The PDK used here is ASAP7 with modified .lib files: the timing, capacitance and power values were changed, while the .lef, .gds and wire RC files are unchanged. All results below are for the modified .lib, and differ from what the original PDK gives.

[src/rtl/btn_event.sv]
// Button gesture decoder: turns a debounced button level into short/long/repeat events.
// Latency: every pulse is registered and appears in the cycle after the sampling edge.
// Backpressure: none; the pulses are single-cycle strobes that are never held or queued.
//
// Ports:
//   clk          - system clock (rising edge)
//   rst_n        - asynchronous active-low reset
//   btn_level    - debounced button level, 1 = pressed, already synchronous to clk
//   short_pulse  - 1-cycle strobe on release of a press shorter than LONG_CNT cycles
//   long_pulse   - 1-cycle strobe when the hold reaches LONG_CNT cycles
//   repeat_pulse - 1-cycle strobe every REPEAT_CNT cycles after long_pulse while held
//   held         - level, 1 while a press is being tracked (PRESSED or LONG)
//   long_active  - level, 1 once the long threshold has been reached (LONG)
//
// Build option: define BTN_EVENT_REPEAT_EN to build the auto-repeat logic. Without it
// repeat_pulse is tied low and the FSM simply waits for release once in LONG.
module btn_event #(
    parameter int CNT_W      = 26,
    parameter int LONG_CNT   = 27_000_000,
    parameter int REPEAT_CNT = 6_750_000
) (
    input  logic clk,
    input  logic rst_n,
    input  logic btn_level,
    output logic short_pulse,
    output logic long_pulse,
    output logic repeat_pulse,
    output logic held,
    output logic long_active
);

    // Both thresholds must fit in the counter and leave room for at least one
    // counting cycle; otherwise the compare values below would be truncated.
    if (LONG_CNT < 2 || LONG_CNT >= (64'd1 << CNT_W)) begin : g_long_chk
        $error("btn_event: LONG_CNT out of range for CNT_W");
    end
    if (REPEAT_CNT < 2 || REPEAT_CNT >= (64'd1 << CNT_W)) begin : g_rep_chk
        $error("btn_event: REPEAT_CNT out of range for CNT_W");
    end

    typedef enum logic [1:0] {
        IDLE    = 2'd0,
        PRESSED = 2'd1,
        LONG    = 2'd2
    } state_t;

    // Compare against N-1 because cnt is cleared on the edge that enters a state,
    // so the N-th edge after entry is the one that sees cnt == N-1.
    localparam logic [CNT_W-1:0] LONG_LAST = CNT_W'(LONG_CNT - 1);

    state_t             state;
    state_t             state_nxt;
    logic [CNT_W-1:0]   cnt;
    logic [CNT_W-1:0]   cnt_nxt;
    logic               short_nxt;
    logic               long_nxt;

`ifdef BTN_EVENT_REPEAT_EN
    localparam logic [CNT_W-1:0] REPEAT_LAST = CNT_W'(REPEAT_CNT - 1);
    logic               repeat_nxt;
    logic               repeat_q;
`endif

    always_comb begin
        state_nxt = state;
        cnt_nxt   = cnt;
        short_nxt = 1'b0;
        long_nxt  = 1'b0;
`ifdef BTN_EVENT_REPEAT_EN
        repeat_nxt = 1'b0;
`endif
        case (state)
            IDLE: begin
                if (btn_level) begin
                    state_nxt = PRESSED;
                    cnt_nxt   = '0;
                end
            end
            PRESSED: begin
                // Release is checked first so a release on the threshold edge
                // still counts as a short press.
                if (!btn_level) begin
                    state_nxt = IDLE;
                    short_nxt = 1'b1;
                end else if (cnt == LONG_LAST) begin
                    state_nxt = LONG;
                    long_nxt  = 1'b1;
                    cnt_nxt   = '0;
                end else begin
                    cnt_nxt = cnt + 1'b1;
                end
            end
            LONG: begin
                // Releasing a long press is silent: the long event already fired.
                if (!btn_level) begin
                    state_nxt = IDLE;
                end
`ifdef BTN_EVENT_REPEAT_EN
                else if (cnt == REPEAT_LAST) begin
                    repeat_nxt = 1'b1;
                    cnt_nxt    = '0;
                end else begin
                    cnt_nxt = cnt + 1'b1;
                end
`endif
            end
            default: begin
                state_nxt = IDLE;
                cnt_nxt   = '0;
            end
        endcase
    end

    always_ff @(posedge clk or negedge rst_n) begin
        if (!rst_n) begin
            state       <= IDLE;
            cnt         <= '0;
            short_pulse <= 1'b0;
            long_pulse  <= 1'b0;
        end else begin
            state       <= state_nxt;
            cnt         <= cnt_nxt;
            short_pulse <= short_nxt;
            long_pulse  <= long_nxt;
        end
    end

`ifdef BTN_EVENT_REPEAT_EN
    always_ff @(posedge clk or negedge rst_n) begin
        if (!rst_n) begin
            repeat_q <= 1'b0;
        end else begin
            repeat_q <= repeat_nxt;
        end
    end
    assign repeat_pulse = repeat_q;
`else
    assign repeat_pulse = 1'b0;
`endif

    assign held        = (state == PRESSED) || (state == LONG);
    assign long_active = (state == LONG);

endmodule

[config.mk]
export PLATFORM = asap7
export DESIGN_NAME = btn_event
export DESIGN_NICKNAME = d
export VERILOG_FILES = /design/src/rtl/btn_event.sv
export SDC_FILE = /design/constraint.sdc
export NUM_CORES = 1
export LEC_CHECK = 0
export ABC_AREA = 0
export ABC_CLOCK_PERIOD_IN_PS = 660
export BC_NLDM_LIB_FILES = /design/modified/asap7sc7p5t_AO_RVT_FF_nldm_211120.lib /design/modified/asap7sc7p5t_INVBUF_RVT_FF_nldm_220122.lib /design/modified/asap7sc7p5t_OA_RVT_FF_nldm_211120.lib /design/modified/asap7sc7p5t_SIMPLE_RVT_FF_nldm_211120.lib /design/modified/asap7sc7p5t_SEQ_RVT_FF_nldm_220123.lib
export BUFFER_PORTS_ARGS = -buffer_cell BUFx2_ASAP7_75t_R
export CAP_MARGIN = 20
export CORE_ASPECT_RATIO = 1.4
export CORE_MARGIN = 1
export CORE_UTILIZATION = 55
export CORNER = BC
export DETAILED_ROUTE_END_ITERATION = 12
export GPL_TIMING_DRIVEN = 0
export PLACE_DENSITY = 0.75
export SETUP_SLACK_MARGIN = 40.0
export SLEW_MARGIN = 20
export SYNTH_ARGS = -nofsm -noshare
export SYNTH_HDL_FRONTEND = slang
export SYNTH_SLANG_ARGS = --single-unit
[constraint.sdc]
# times in ps, capacitances in fF
create_clock -name clk -period 660 [get_ports clk]
set_input_delay 165 -clock clk [delete_from_list [all_inputs] [get_ports clk]]
set_output_delay 165 -clock clk [all_outputs]
set_load 0.5 [all_outputs]
[asap7_excerpts/config.mk]
# Some lines of asap7/config.mk
# A value set with ?= is a default, which the design's own settings replace.
export DONT_USE_CELLS          = *x1p*_ASAP7* *xp*_ASAP7*
export DONT_USE_CELLS          += SDF* ICG*
export IO_PLACER_H             ?= M4
export IO_PLACER_V             ?= M5
export MIN_ROUTING_LAYER       ?= M2
export MIN_CLK_ROUTING_LAYER   ?= M4
export MAX_ROUTING_LAYER       ?= M7
[asap7_excerpts/tech.lef]
# Some lines of asap7/lef/asap7_tech_1x_201209.lef
LAYER M1
  TYPE ROUTING ;
  DIRECTION VERTICAL ;
  PITCH 0.036 ;
  WIDTH 0.018 ;
END M1
LAYER M2
  TYPE ROUTING ;
  DIRECTION HORIZONTAL ;
  WIDTH 0.018 ;
  PITCH 0.045 0.036 ;
END M2
LAYER M3
  TYPE ROUTING ;
  DIRECTION VERTICAL ;
  PITCH 0.036 ;
  WIDTH 0.018 ;
END M3
LAYER M4
  TYPE ROUTING ;
  DIRECTION HORIZONTAL ;
  PITCH 0.048 ;
  WIDTH 0.024 ;
END M4
LAYER M5
  TYPE ROUTING ;
  DIRECTION VERTICAL ;
  PITCH 0.048 ;
  WIDTH 0.024 ;
END M5
LAYER M6
  TYPE ROUTING ;
  DIRECTION HORIZONTAL ;
  PITCH 0.064 ;
  WIDTH 0.032 ;
END M6
LAYER M7
  TYPE ROUTING ;
  DIRECTION VERTICAL ;
  PITCH 0.064 ;
  WIDTH 0.032 ;
  TYPE ROUTING ;
  DIRECTION VERTICAL ;
END M7
# Some lines of asap7/lef/asap7sc7p5t_28_R_1x_220121a.lef
SITE asap7sc7p5t
  CLASS CORE ;
  SIZE 0.054 BY 0.270 ;
END asap7sc7p5t
[asap7_excerpts/setRC.tcl]
# Some lines of asap7/setRC.tcl
# Resistance in kohm and capacitance in fF, per um of wire. Final timing uses extracted values instead.
set_layer_rc -layer M2 -resistance 4.62311E-02 -capacitance 1.84542E-01
set_layer_rc -layer M3 -resistance 3.63251E-02 -capacitance 1.53955E-01
set_layer_rc -layer M4 -resistance 2.03083E-02 -capacitance 1.89434E-01
set_layer_rc -layer M5 -resistance 1.93005E-02 -capacitance 1.71593E-01
set_layer_rc -layer M6 -resistance 1.18619E-02 -capacitance 1.76146E-01
set_layer_rc -layer M7 -resistance 1.25311E-02 -capacitance 1.47030E-01
set_wire_rc -signal -resistance 3.23151E-02 -capacitance 1.73323E-01
set_wire_rc -clock -resistance 5.13971E-02 -capacitance 1.44549E-01
[asap7_excerpts/modified/cells.lib]
/* Modified .lib (not the original ASAP7 values) */
/* Excerpt of the modified library that the flow read. It holds, for a selection of cell families,
   the type with the most total area after synthesis of the first run. Some cells of the worst setup
   path after layout of the first run are included. Some of that path's arcs have their delay table,
   with only the index points near the path's slews and loads. The other tables are samples, cut to
   their first index points. Units and nominal conditions, the same in each file, are given once.
   Other cells, attributes and tables are omitted. */
/* /design/modified/asap7sc7p5t_AO_RVT_FF_nldm_211120.lib (modified) */
library (asap7sc7p5t_AO_RVT_FF_nldm_211120) {
  delay_model : table_lookup;
  capacitive_load_unit (1,ff);
  leakage_power_unit : "1pW";
  time_unit : "1ps";
  voltage_unit : "1V";
  nom_voltage : 0.77;
  lu_table_template (delay_template_7x7_x1) {
    variable_1 : input_net_transition;
    variable_2 : total_output_net_capacitance;
  }
  cell (AO21x1_ASAP7_75t_R) {
    area : 0.08748;
    leakage_power () {
      value : 156.649;
    }
    pin (Y) {
      direction : output;
      function : "(A1 * A2) + (B)";
      timing () {
        related_pin : "A1";
        timing_sense : positive_unate;
        timing_type : combinational;
        cell_rise (delay_template_7x7_x1) {
          index_1 ("5, 10");
          index_2 ("0.72, 1.44");
          values ( \
            "10.7058, 12.6808", \
            "11.4681, 13.4463" \
          );
        }
      }
    }
    pin (A1) {
      direction : input;
      capacitance : 0.527007;
    }
    pin (A2) {
      direction : input;
      capacitance : 0.539047;
    }
    pin (B) {
      direction : input;
      capacitance : 0.539294;
    }
  }
}
/* /design/modified/asap7sc7p5t_INVBUF_RVT_FF_nldm_220122.lib (modified) */
library (asap7sc7p5t_INVBUF_RVT_FF_nldm_211120) {
  lu_table_template (delay_template_7x7_x1) {
    variable_1 : input_net_transition;
    variable_2 : total_output_net_capacitance;
  }
  cell (BUFx2_ASAP7_75t_R) {
    area : 0.0729;
    leakage_power () {
      value : 153.082;
    }
    pin (Y) {
      direction : output;
      function : "A";
      timing () {
        related_pin : "A";
        timing_sense : positive_unate;
        timing_type : combinational;
        cell_rise (delay_template_7x7_x1) {
          index_1 ("10, 20, 40");
          index_2 ("1.44, 2.88");
          values ( \
            "13.6562, 15.8478", \
            "16.2523, 18.4302", \
            "19.7768, 22.0248" \
          );
        }
      }
    }
    pin (A) {
      direction : input;
      capacitance : 0.68668;
    }
  }
  cell (INVx1_ASAP7_75t_R) {
    area : 0.04374;
    leakage_power () {
      value : 55.7737;
    }
    pin (Y) {
      direction : output;
      function : "!A";
      timing () {
        related_pin : "A";
        timing_sense : negative_unate;
        timing_type : combinational;
        cell_rise (delay_template_7x7_x1) {
          index_1 ("5, 10");
          index_2 ("0.72, 1.44");
          values ( \
            "4.32437, 5.96865", \
            "5.55498, 7.36882" \
          );
        }
      }
    }
    pin (A) {
      direction : input;
      capacitance : 0.683716;
    }
  }
}
/* /design/modified/asap7sc7p5t_OA_RVT_FF_nldm_211120.lib (modified) */
library (asap7sc7p5t_OA_RVT_FF_nldm_211120) {
  lu_table_template (delay_template_7x7_x1) {
    variable_1 : input_net_transition;
    variable_2 : total_output_net_capacitance;
  }
  power_lut_template (power_template_7x7_x1) {
    variable_1 : input_transition_time;
    variable_2 : total_output_net_capacitance;
  }
  cell (OAI21x1_ASAP7_75t_R) {
    area : 0.11664;
    leakage_power () {
      value : 157.508;
    }
    pin (Y) {
      direction : output;
      function : "(!A1 * !A2) + (!B)";
      timing () {
        related_pin : "A1";
        timing_sense : negative_unate;
        timing_type : combinational;
        cell_rise (delay_template_7x7_x1) {
          index_1 ("5, 10, 20");
          index_2 ("0.72, 1.44, 2.88");
          values ( \
            "6.02304, 7.53663, 10.4651", \
            "7.21232, 8.70217, 11.6396", \
            "9.1971, 11.0399, 14.1864" \
          );
        }
      }
      internal_power () {
        related_pin : "B";
        when : "(!A1 * A2)";
        rise_power (power_template_7x7_x1) {
          index_1 ("5, 10");
          index_2 ("0.72, 1.44, 2.88");
          values ( \
            "0.533514, 0.54383, 0.558178", \
            "0.521155, 0.527379, 0.540533" \
          );
        }
      }
    }
    pin (A1) {
      direction : input;
      capacitance : 1.05333;
    }
    pin (A2) {
      direction : input;
      capacitance : 0.917082;
    }
    pin (B) {
      direction : input;
      capacitance : 1.17206;
    }
  }
}
/* /design/modified/asap7sc7p5t_SIMPLE_RVT_FF_nldm_211120.lib (modified) */
library (asap7sc7p5t_SIMPLE_RVT_FF_nldm_250407) {
  lu_table_template (delay_template_7x7) {
    variable_1 : input_net_transition;
    variable_2 : total_output_net_capacitance;
  }
  power_lut_template (power_template_7x7) {
    variable_1 : input_transition_time;
    variable_2 : total_output_net_capacitance;
  }
  cell (AND3x1_ASAP7_75t_R) {
    area : 0.08748;
    cell_leakage_power : 74.1546;
    leakage_power () {
      value : 74.1546;
    }
    pin (Y) {
      direction : output;
      function : "(A * B * C)";
      timing () {
        related_pin : "A";
        timing_sense : positive_unate;
        timing_type : combinational;
        cell_rise (delay_template_7x7) {
          index_1 ("5, 10, 20");
          index_2 ("0.72, 1.44");
          values ( \
            "13.3086, 15.4715", \
            "14.3695, 16.5205", \
            "16.4727, 18.6349" \
          );
        }
      }
    }
    pin (A) {
      direction : input;
      capacitance : 0.849319;
    }
    pin (B) {
      direction : input;
      capacitance : 0.796181;
    }
    pin (C) {
      direction : input;
      capacitance : 0.839042;
    }
  }
  cell (NAND2x1_ASAP7_75t_R) {
    area : 0.08748;
    cell_leakage_power : 66.4507;
    leakage_power () {
      value : 66.4507;
    }
    pin (Y) {
      direction : output;
      function : "(!A) + (!B)";
      timing () {
        related_pin : "A";
        timing_sense : negative_unate;
        timing_type : combinational;
        cell_rise (delay_template_7x7) {
          index_1 ("5, 10, 20");
          index_2 ("0.72, 1.44, 2.88");
          values ( \
            "5.66111, 7.12276, 9.96399", \
            "6.85761, 8.32799, 11.1886", \
            "8.97484, 10.7244, 13.6977" \
          );
        }
      }
    }
    pin (A) {
      direction : input;
      capacitance : 1.07898;
    }
    pin (B) {
      direction : input;
      capacitance : 1.08055;
    }
  }
  cell (NOR2x1_ASAP7_75t_R) {
    area : 0.08748;
    cell_leakage_power : 50.9189;
    leakage_power () {
      value : 50.9189;
    }
    pin (Y) {
      direction : output;
      function : "(!A * !B)";
      timing () {
        related_pin : "A";
        timing_sense : negative_unate;
        timing_type : combinational;
        cell_rise (delay_template_7x7) {
          index_1 ("5, 10, 20");
          index_2 ("0.72, 1.44");
          values ( \
            "7.13901, 9.12662", \
            "8.42133, 10.4724", \
            "10.0734, 12.5188" \
          );
        }
      }
    }
    pin (A) {
      direction : input;
      capacitance : 1.24196;
    }
    pin (B) {
      direction : input;
      capacitance : 1.25878;
    }
  }
  cell (OR4x1_ASAP7_75t_R) {
    area : 0.10206;
    cell_leakage_power : 74.4362;
    leakage_power () {
      value : 74.4362;
    }
    pin (Y) {
      direction : output;
      function : "(A) + (B) + (C) + (D)";
      timing () {
        related_pin : "A";
        timing_sense : positive_unate;
        timing_type : combinational;
        cell_rise (delay_template_7x7) {
          index_1 ("5, 10");
          index_2 ("0.72, 1.44, 2.88");
          values ( \
            "9.26357, 11.1763, 14.7633", \
            "10.5872, 12.5022, 16.0997" \
          );
        }
      }
      internal_power () {
        related_pin : "D";
        rise_power (power_template_7x7) {
          index_1 ("5, 10, 20");
          index_2 ("0.72, 1.44, 2.88");
          values ( \
            "0.284182, 0.293435, 0.301883", \
            "0.281721, 0.291126, 0.298903", \
            "0.278576, 0.285163, 0.292906" \
          );
        }
      }
    }
    pin (A) {
      direction : input;
      capacitance : 0.604376;
    }
    pin (B) {
      direction : input;
      capacitance : 0.564553;
    }
    pin (C) {
      direction : input;
      capacitance : 0.563347;
    }
    pin (D) {
      direction : input;
      capacitance : 0.580008;
    }
  }
  cell (TIEHIx1_ASAP7_75t_R) {
    area : 0.04374;
    cell_leakage_power : 1.107;
    leakage_power () {
      value : 1.107;
    }
    pin (H) {
      direction : output;
      function : "1";
    }
  }
  cell (XOR2x2_ASAP7_75t_R) {
    area : 0.16038;
    cell_leakage_power : 277.587;
    leakage_power () {
      value : 277.587;
    }
    pin (Y) {
      direction : output;
      function : "(A * !B) + (!A * B)";
      timing () {
        related_pin : "B";
        timing_sense : non_unate;
        timing_type : combinational;
        cell_rise (delay_template_7x7) {
          index_1 ("40, 80, 160");
          index_2 ("1.44, 2.88");
          values ( \
            "44.5823, 48.1342", \
            "53.3625, 56.9191", \
            "66.3446, 69.9081" \
          );
        }
      }
    }
    pin (A) {
      direction : input;
      capacitance : 1.0257;
    }
    pin (B) {
      direction : input;
      capacitance : 1.11419;
    }
  }
}
/* /design/modified/asap7sc7p5t_SEQ_RVT_FF_nldm_220123.lib (modified) */
library (asap7sc7p5t_SEQ_RVT_FF_nldm_220123) {
  lu_table_template (delay_template_7x7) {
    variable_1 : input_net_transition;
    variable_2 : total_output_net_capacitance;
  }
  power_lut_template (passive_power_template_7x1) {
    variable_1 : input_transition_time;
  }
  cell (DFFASRHQNx1_ASAP7_75t_R) {
    area : 0.37908;
    leakage_power () {
      value : 217.365;
    }
    pin (QN) {
      direction : output;
      function : "IQN";
      timing () {
        related_pin : "CLK";
        timing_sense : non_unate;
        timing_type : rising_edge;
        cell_rise (delay_template_7x7) {
          index_1 ("10, 20, 40");
          index_2 ("5.76, 11.52");
          values ( \
            "62.6852, 80.6702", \
            "65.6399, 83.6182", \
            "69.921, 87.8919" \
          );
        }
      }
    }
    pin (CLK) {
      direction : input;
      capacitance : 0.588688;
      internal_power () {
        when : "(!D * !RESETN * !SETN * !QN)";
        rise_power (passive_power_template_7x1) {
          index_1 ("5, 10, 20");
          values ( \
            "0.451575, 0.445041, 0.438712" \
          );
        }
      }
    }
    pin (D) {
      direction : input;
      capacitance : 0.729412;
    }
    pin (RESETN) {
      direction : input;
      capacitance : 0.939404;
    }
    pin (SETN) {
      direction : input;
      capacitance : 1.36242;
    }
    ff (IQN,IQNN) {
      clear : "!SETN";
      clocked_on : "CLK";
      next_state : "!D";
      preset : "!RESETN";
    }
  }
}
(results with the modified .lib)
-- The excerpt's cells in the synthesized netlist of the first run
- cells by type (cell ; number ; area of all instances (um^2)):
    DFFASRHQNx1 ; 30 ; 11.372
    OAI21x1 ; 15 ; 1.750
    OR4x1 ; 17 ; 1.735
    AND3x1 ; 13 ; 1.137
    NAND2x1 ; 11 ; 0.962
    BUFx2 ; 10 ; 0.729
    XOR2x2 ; 4 ; 0.642
    AO21x1 ; 3 ; 0.262
    NOR2x1 ; 3 ; 0.262
    INVx1 ; 5 ; 0.219
    TIEHIx1 ; 1 ; 0.044
    types not in the excerpt (11) ; 47 ; 4.724
    total ; 159 ; 23.838

-- Worst setup path after layout of the first run, arc by arc
Loads are pin plus wire capacitance. Wire resistance can move a delay away from a plain table lookup.
- path type: register -> output
- clock arrival at the launching flip-flop: 35.3 ps
- arc by arc (cell ; timing arc ; edge in and out ; wire delay to the input (ps) ; slew at the input (ps) ; fanout ; load (fF) ; cell delay (ps) ; arrival at the output (ps)):
    DFFASRHQNx1 ; CLK -> QN ; rise -> rise ; 0.0 ; 20.8 ; 6 ; 6.01 ; 66.3 ; 101.6
    XOR2x2 ; B -> Y ; rise -> rise ; 0.6 ; 50.5 ; 1 ; 0.75 ; 45.2 ; 147.4
    BUFx2 ; A -> Y ; rise -> rise ; 0.1 ; 10.3 ; 1 ; 0.61 ; 12.5 ; 160.0
- arrival time: 160.0 ps
- required time: 495.0 ps
- setup slack: 335.0 ps

(results with the modified .lib)
==> results of run 1 <==
[cells in the mapped netlist, types with 4 or more instances]
library cell | instances | area share (%)
OR2x2 | 5 | 1.8
BUFx6f | 4 | 2.4
OR4x1 | 17 | 7.3
AND2x2 | 5 | 1.8
NAND2x1 | 11 | 4.0
DFFASRHQNx1 | 30 | 48
OR3x1 | 14 | 5.1
AND3x1 | 13 | 4.8
XOR2x2 | 4 | 2.7
OAI21x1 | 15 | 7.3
OA211x2 | 9 | 4.4
OA21x2 | 4 | 1.7
INVx1 | 5 | 0.92
BUFx2 | 10 | 3.1
[flip-flops by register name (all words and copies together), names as in the netlist]
register and flops:
short_pulse 1, long_pulse 1, state 2, cnt 26
[cell usage in the layout (no fill, tap or decap), types with 2 or more instances in the layout]
| cell type | count |
|---|---|
| DFFASRHQNx1 | 30 |
| OR3x1 | 14 |
| TIEHIx1 | 30 |
| INVx1 | 6 |
| BUFx6f | 4 |
| AND2x2 | 5 |
| XOR2x2 | 4 |
| OR5x1 | 2 |
| NAND2x1 | 11 |
| OA211x2 | 9 |
| AND3x1 | 13 |
| NOR2x1 | 3 |
| OR4x1 | 17 |
| OR2x2 | 5 |
| OA21x2 | 4 |
| AO21x1 | 3 |
| OAI21x1 | 15 |
| BUFx2 | 21 |
[per-layer routing]
layer / global-route usage (%) / vias up / part of all wire (%)
M1: - / 617 / -
M6: 0 / 0 / 0
M5: 1.913 / 0 / 1.8
M4: 1.937 / 7 / 5.8
M2: 13.44 / 904 / 34
M3: 15.61 / 60 / 58
M7: 0 / - / 0
[logic make-up after synthesis]
| family | after synthesis | share of synthesized area [%] |
|---|---|---|
| AOI/OAI and AO/OA | 32 | 15.05 |
| xor gates and xnor gates | 4 | 2.691 |
| buffers and inverters | 20 | 6.789 |
| DFF | 30 | 47.71 |
| other | 2 | 0.3670 |
| and+or+nand+nor | 71 | 27.40 |
[layout make-up]
| type | count | area [sq um] | share of cell area, % |
|---|---|---|---|
| clock inverters | 1 | 0.04374 | 0.1563 |
| flip-flops and latches | 30 | 11.37 | 40.63 |
| multi-input cells | 107 | 10.76 | 38.44 |
| repair buffers | 6 | 0.4374 | 1.563 |
| well taps | 56 | 1.633 | 5.833 |
| plain buffers | 15 | 1.400 | 5.000 |
| tie cells | 31 | 1.356 | 4.844 |
| clock buffers | 7 | 0.7727 | 2.760 |
| inverters | 5 | 0.2187 | 0.7813 |
[how the worst max path moves through the flow]
| stage | start | endpoint | cells past startpoint |
|---|---|---|---|
| 2_1_floorplan | btn_level | cnt[8] | 7 |
| 3_3_place_gp | btn_level | cnt[8] | 8 |
| 3_5_place_dp | btn_level | cnt[8] | 8 |
| 4_1_cts | state[1] | held | 2 |
| 5_1_grt | state[1] | held | 2 |
| 6_report | state[1] | held | 2 |
[where the power goes]
part / switching (W) / internal (W) / total [W]
logic: 0.00000769 / 0.00000582 / 0.0000135
clock network: 0.0000260 / 0.0000319 / 0.0000579
registers: 0.00000311 / 0.0000584 / 0.0000615
total: 0.0000368 / 0.0000961 / 0.000133
[metrics by stage]
step	setup slack, ps	hold WS (ps)	cells	util [%]	total power [W]
2_1_floorplan	348.4	42.84	188	-	0.00007349
3_5_place_dp	323.2	46.58	250	65.27	0.00007675
6_report	335.0	47.68	258	67.23	0.0001329
5_1_grt	329.7	48.83	258	67.23	0.0001360
4_1_cts	333.3	46.96	258	67.23	0.0001336
3_3_place_gp	324.5	46.53	250	65.27	0.00007646
[worst register-to-register path: cells and delay by family (launching register included)]
family	cells	stage delay, ps
compound gates	1	20
buf+inv	2	33
simple gates	3	83
xor+xnor	1	35
flops	1	64
==> impl_results.md, run 1 <==
* Status: complete, no violations
* Ys flop type: DFFASRHQNx1
* Die Y at 9.790 microns
* Worst Hold Class: register to register
* Critical Path RT at 495 ps
* Gpl congestion at 0.4833
* R2R Setup Slk at 415 ps
* Via density at 6.155
* Max_cap viols at 0
* Share of layout cells above drive strength 1 at 27.23%
* CP Capture Type: primary output
* Gate Count Post-Synth at 159
* Clock transition at path regs at 22 ps
* DP Area at 27.18 sq um
* Worst skew pair latency at 37 ps
* CTS buffer count at 5
* Setup bufs post-CTS at 0
* IO Port Bufs at 6
* Yosys cell types at 22
* H-tree levels at 2
* Max Root-Sink Buffers at 2
* Post-route ant nets at 0
* Vias in the first global route at 1496
* Hold endpoint: cnt[21]
* PostCTS Resize Cnt at 0
* Crit share post-route at 49.24%
* Yosys warns at 1
* Yosys reg bits at 30
* Slew @ Worst Pin at 103.2 ps
* Post-synthesis cell area at 23.84 sq um
* First-pass GRT wire length at 668 microns
* Setup Skew at 3.324 ps
* Setup tns final at 0 ps
* Crit path DAT at 160 ps
* Ports at 8
* Row count at 28
* Dpl hpwl at 300.8 microns
* Max_slew headroom at 67.75%
* PD cells at 4749 nW/um^2
* Slowest CP cell: DFFASRHQNx1
* Post-route design area at 27.99 sq um
* Pleak at 17.68 nW
* RR Startpoint: cnt[0]
* Root buffer cell: BUFx2
* Final hold viol count at 0
* Hold path startpoint: cnt[21]
* Core Box Area at 41.64 sq um
* Post-CTS Hold Fix Bufs at 0
* Fraction of the yosys area taken by sequential cells at 47.71%
* Maximum vdd drop at 0.002522 V
* DRC violations left at 0
* Delay of the slowest critical-path stage at 66 ps
* Starting density of the core at 57.25%
* R2r endpoint: cnt[8]
* Detailed Route WL at 396 microns
* DR WL/cell at 1.535 microns
* Final period demand of the worst path at 325.0 ps
* RSZ-0062 raised after global routing: false
* Full die area at 74.05 sq um
* Family with the most delay on the worst path: flip-flops
* FMAX at 3077 MHz
* WL M2 at 136 microns
* Initial drt markers at 23
* Largest net degree at the start of global routing at 31
* Routed wl M3 at 228 microns
* Via count at 1588
* Wire length on M4 at 23 microns
* Fill cell count at 235
* CTS tree: built
* Die outline width at 7.564 microns
* Slew Limit Fails at 0
* Hold Path Stages at 1
* DR pass1 iterations at 2
* Mean post-synth cell area at 0.1499 sq um
* Async SR Flop Fraction at 100.0%
* Num Clock Sinks at 30
* Global-route usage over all layers at 6.837%
* Inserted Diodes at 0
* Worst Reg2Reg Path Length in Cells at 7
* Crit path cell chain: XOR2x2, BUFx2
* Worst setup SP type: register
* Crit Path Max Fanout at 6
* Layout Nets at 204
* Buf+Inv Stages, Crit Path at 1
* Final setup viols at 0
* Crit path kind: register to primary output
* Area grow syn2layout at 17.43%
* Gr ovfl total at 0
Note: power is estimated with default switching activity, not from simulation.
==> inputs of run 2 (changes only) <==
--- a/config.mk
+++ b/config.mk
@@ -6,7 +6,7 @@
 export NUM_CORES = 1
 export LEC_CHECK = 0
 export ABC_AREA = 0
-export ABC_CLOCK_PERIOD_IN_PS = 660
+export ABC_CLOCK_PERIOD_IN_PS = 270
 export BC_NLDM_LIB_FILES = /design/modified/asap7sc7p5t_AO_RVT_FF_nldm_211120.lib /design/modified/asap7sc7p5t_INVBUF_RVT_FF_nldm_220122.lib /design/modified/asap7sc7p5t_OA_RVT_FF_nldm_211120.lib /design/modified/asap7sc7p5t_SIMPLE_RVT_FF_nldm_211120.lib /design/modified/asap7sc7p5t_SEQ_RVT_FF_nldm_220123.lib
 export BUFFER_PORTS_ARGS = -buffer_cell BUFx2_ASAP7_75t_R
 export CAP_MARGIN = 20
@@ -16,7 +16,7 @@
 export CORNER = BC
 export DETAILED_ROUTE_END_ITERATION = 12
 export GPL_TIMING_DRIVEN = 0
-export PLACE_DENSITY = 0.75
+export PLACE_DENSITY = 0.77
 export SETUP_SLACK_MARGIN = 40.0
 export SLEW_MARGIN = 20
 export SYNTH_ARGS = -nofsm -noshare
==> constraint.sdc (replaced) <==
# times in ps, capacitances in fF
create_clock -name clk -period 270 [get_ports clk]
set_input_delay 67.5 -clock clk [delete_from_list [all_inputs] [get_ports clk]]
set_output_delay 67.5 -clock clk [all_outputs]
set_load 0.5 [all_outputs]
(results with the modified .lib)
==> impl_results.md, run 2 (synthesis gave the netlist of run 1 again) <==
* Inserted Diodes at 0
* Biggest register: cnt
* Die Y at 9.790 microns
* Layout Nets at 211
* CTS buffer count at 5
* Via density at 6.219
* Dpl hpwl at 299.2 microns
* PostCTS Resize Cnt at 0
* Clock transition at path regs at 22 ps
* PD cells at 11670 nW/um^2
* Core Box Area at 41.64 sq um
* Setup Skew at 3.551 ps
* DR WL/cell at 1.551 microns
* Status: complete, no violations
* Via count at 1648
* Largest net degree at the start of global routing at 31
* Buf+Inv Stages, Crit Path at 2
* First-pass GRT wire length at 678 microns
* Max Root-Sink Buffers at 2
* Share of layout cells above drive strength 1 at 29.67%
* Crit path DAT at 252 ps
* Crit share post-route at 83.91%
* Crit Path Max Fanout at 9
* Detailed Route WL at 411 microns
* Clock Power Share at 42.3%
* Hold Path Stages at 2
* Global-route usage over all layers at 6.902%
* R2r endpoint: cnt[8]
* Slowest CP cell: DFFASRHQNx1
* Family with the most delay on the worst path: simple AND/OR/NAND/NOR gates
* DRC violations left at 0
* Post-route ant nets at 0
* Placed Cells at 250
* Worst setup SP type: register
* Max_cap viols at 0
* Worst skew pair latency at 37 ps
* Max FFs per register at 26
* Slew Limit Fails at 0
* Area grow syn2layout at 20.00%
* Final period demand of the worst path at 226.5 ps
* Full die area at 74.05 sq um
* Internal power at 0.0002419 W
* CP Capture Type: register
* Num Clock Sinks at 30
* Final std cells w/o fill at 265
* DR pass1 iterations at 2
* Maximum vdd drop at 0.005527 V
* Worst hold slack at 39.26 ps
* CTS tree: built
* Gr ovfl total at 0
* Crit path cell chain: OR2x2, AO21x1, BUFx6f, OR5x1, BUFx3, XOR2x2, AND2x2
* Delay of the slowest critical-path stage at 60 ps
* R2R Setup Slk at 43 ps
* Tot Pwr at 0.0003337 W
* Max_slew headroom at 66.11%
* Initial drt markers at 28
* Starting density of the core at 57.25%
* Final hold viol count at 0
* Worst Hold Class: primary input to register
* Setup tns final at 0 ps
* Crit path kind: register to register
* Hold endpoint: short_pulse
* Hold path startpoint: btn_level
* Post-route design area at 28.61 sq um
* RSZ-0062 raised after global routing: false
* Row count at 28
* Power share of the combinational group at 13.7%
* Sw Share at 27.49%
* Pleak at 19.08 nW
* Commonest cells after routing, fill and taps aside: 30 x DFFASRHQNx1, 30 x TIEHIx1, 21 x BUFx2
* Regs by FF count: cnt (26), state (2)
* Die outline width at 7.564 microns
* FMAX at 4414 MHz
* H-tree levels at 2
* Switching power at 0.00009174 W
* RR Startpoint: state[0]
* Reg power frac at 44.0%
* Vias in the first global route at 1567
* IO Port Bufs at 6
* Ports at 8
* DP Area at 27.18 sq um
* Slew @ Worst Pin at 108.4 ps
* Gpl congestion at 0.4833
* Worst Reg2Reg Path Length in Cells at 7
* Final setup viols at 0
* Root buffer cell: BUFx2
* Critical Path RT at 296 ps
* Fill cell count at 220
run 2: cell types whose count changed in the layout (fill, tap and decap cells not counted), sizes merged:
cell | previous run | this run
BUF | 28 | 35
run 2: worst max path at each step:
stage / from / end / slack (ps) / cells past startpoint
detailed placement: cnt[0] / cnt[8] / 29 / 7
floorplan: cnt[0] / cnt[8] / 40 / 7
CTS: cnt[3] / cnt[8] / 42 / 7
global route: state[0] / cnt[8] / 39 / 7
global placement: cnt[0] / cnt[8] / 30 / 7
finish: state[0] / cnt[8] / 43 / 7
run 2: layout make-up:
class                           count  area [sq um]  area share [%]
Sequential cell                    30         11.37           39.76
Multi-Input combinational cell    107         10.76           37.61
Tap cell                           56         1.633           5.708
Buffer                             15         1.400           4.893
Tie cell                           31         1.356           4.740
Timing Repair Buffer               13         1.050           3.670
Clock buffer                        7        0.7727           2.701
Inverter                            5        0.2187          0.7645
Clock inverter                      1       0.04374          0.1529
run 2: stage by stage:
stage	setup WS [ps]	utilization [%]
final	43.45	68.70
after global routing	39.11	68.70
after CTS	42.08	68.07
after detailed placement	29.50	65.27
after global placement	30.49	65.27
after floorplan	40.14	-
run 2: repair_timing:
item / 4_1_cts / 5_1_grt
hold buffers: 0 / 0
setup endpoints to repair: 4 / 1
gates cloned: 0 / 0
pin swaps: 0 / 2
setup buffers: 4 / 3
run 2: per-layer routing:
metal  up-vias  track usage (%)  wire, microns
M5           0            2.077              8
M4          10            1.826             30
M6           0                0              0
M7           -                0              0
M2         918            13.94            140
M1         631                -              -
M3          89            15.44            233
run 2: worst register-to-register path: cells and delay by family, from the launching register on:
family	cells	stage delay (ps)
buffers and inverters	2	32
DFF	1	60
xor gates and xnor gates	1	35
and+or+nand+nor	3	71
AOI/OAI and AO/OA	1	17
run 2: power groups by stage:
| stage | Sequential [W] | Combinational (W) | Clock (W) |
|---|---|---|---|
| floorplan | 0.000154 | 0.0000257 | 0 |
| global placement | 0.000155 | 0.0000323 | 0 |
| detailed placement | 0.000155 | 0.0000329 | 0 |
| CTS | 0.000147 | 0.0000449 | 0.000142 |
| global route | 0.000147 | 0.0000475 | 0.000147 |
| finish | 0.000147 | 0.0000457 | 0.000141 |
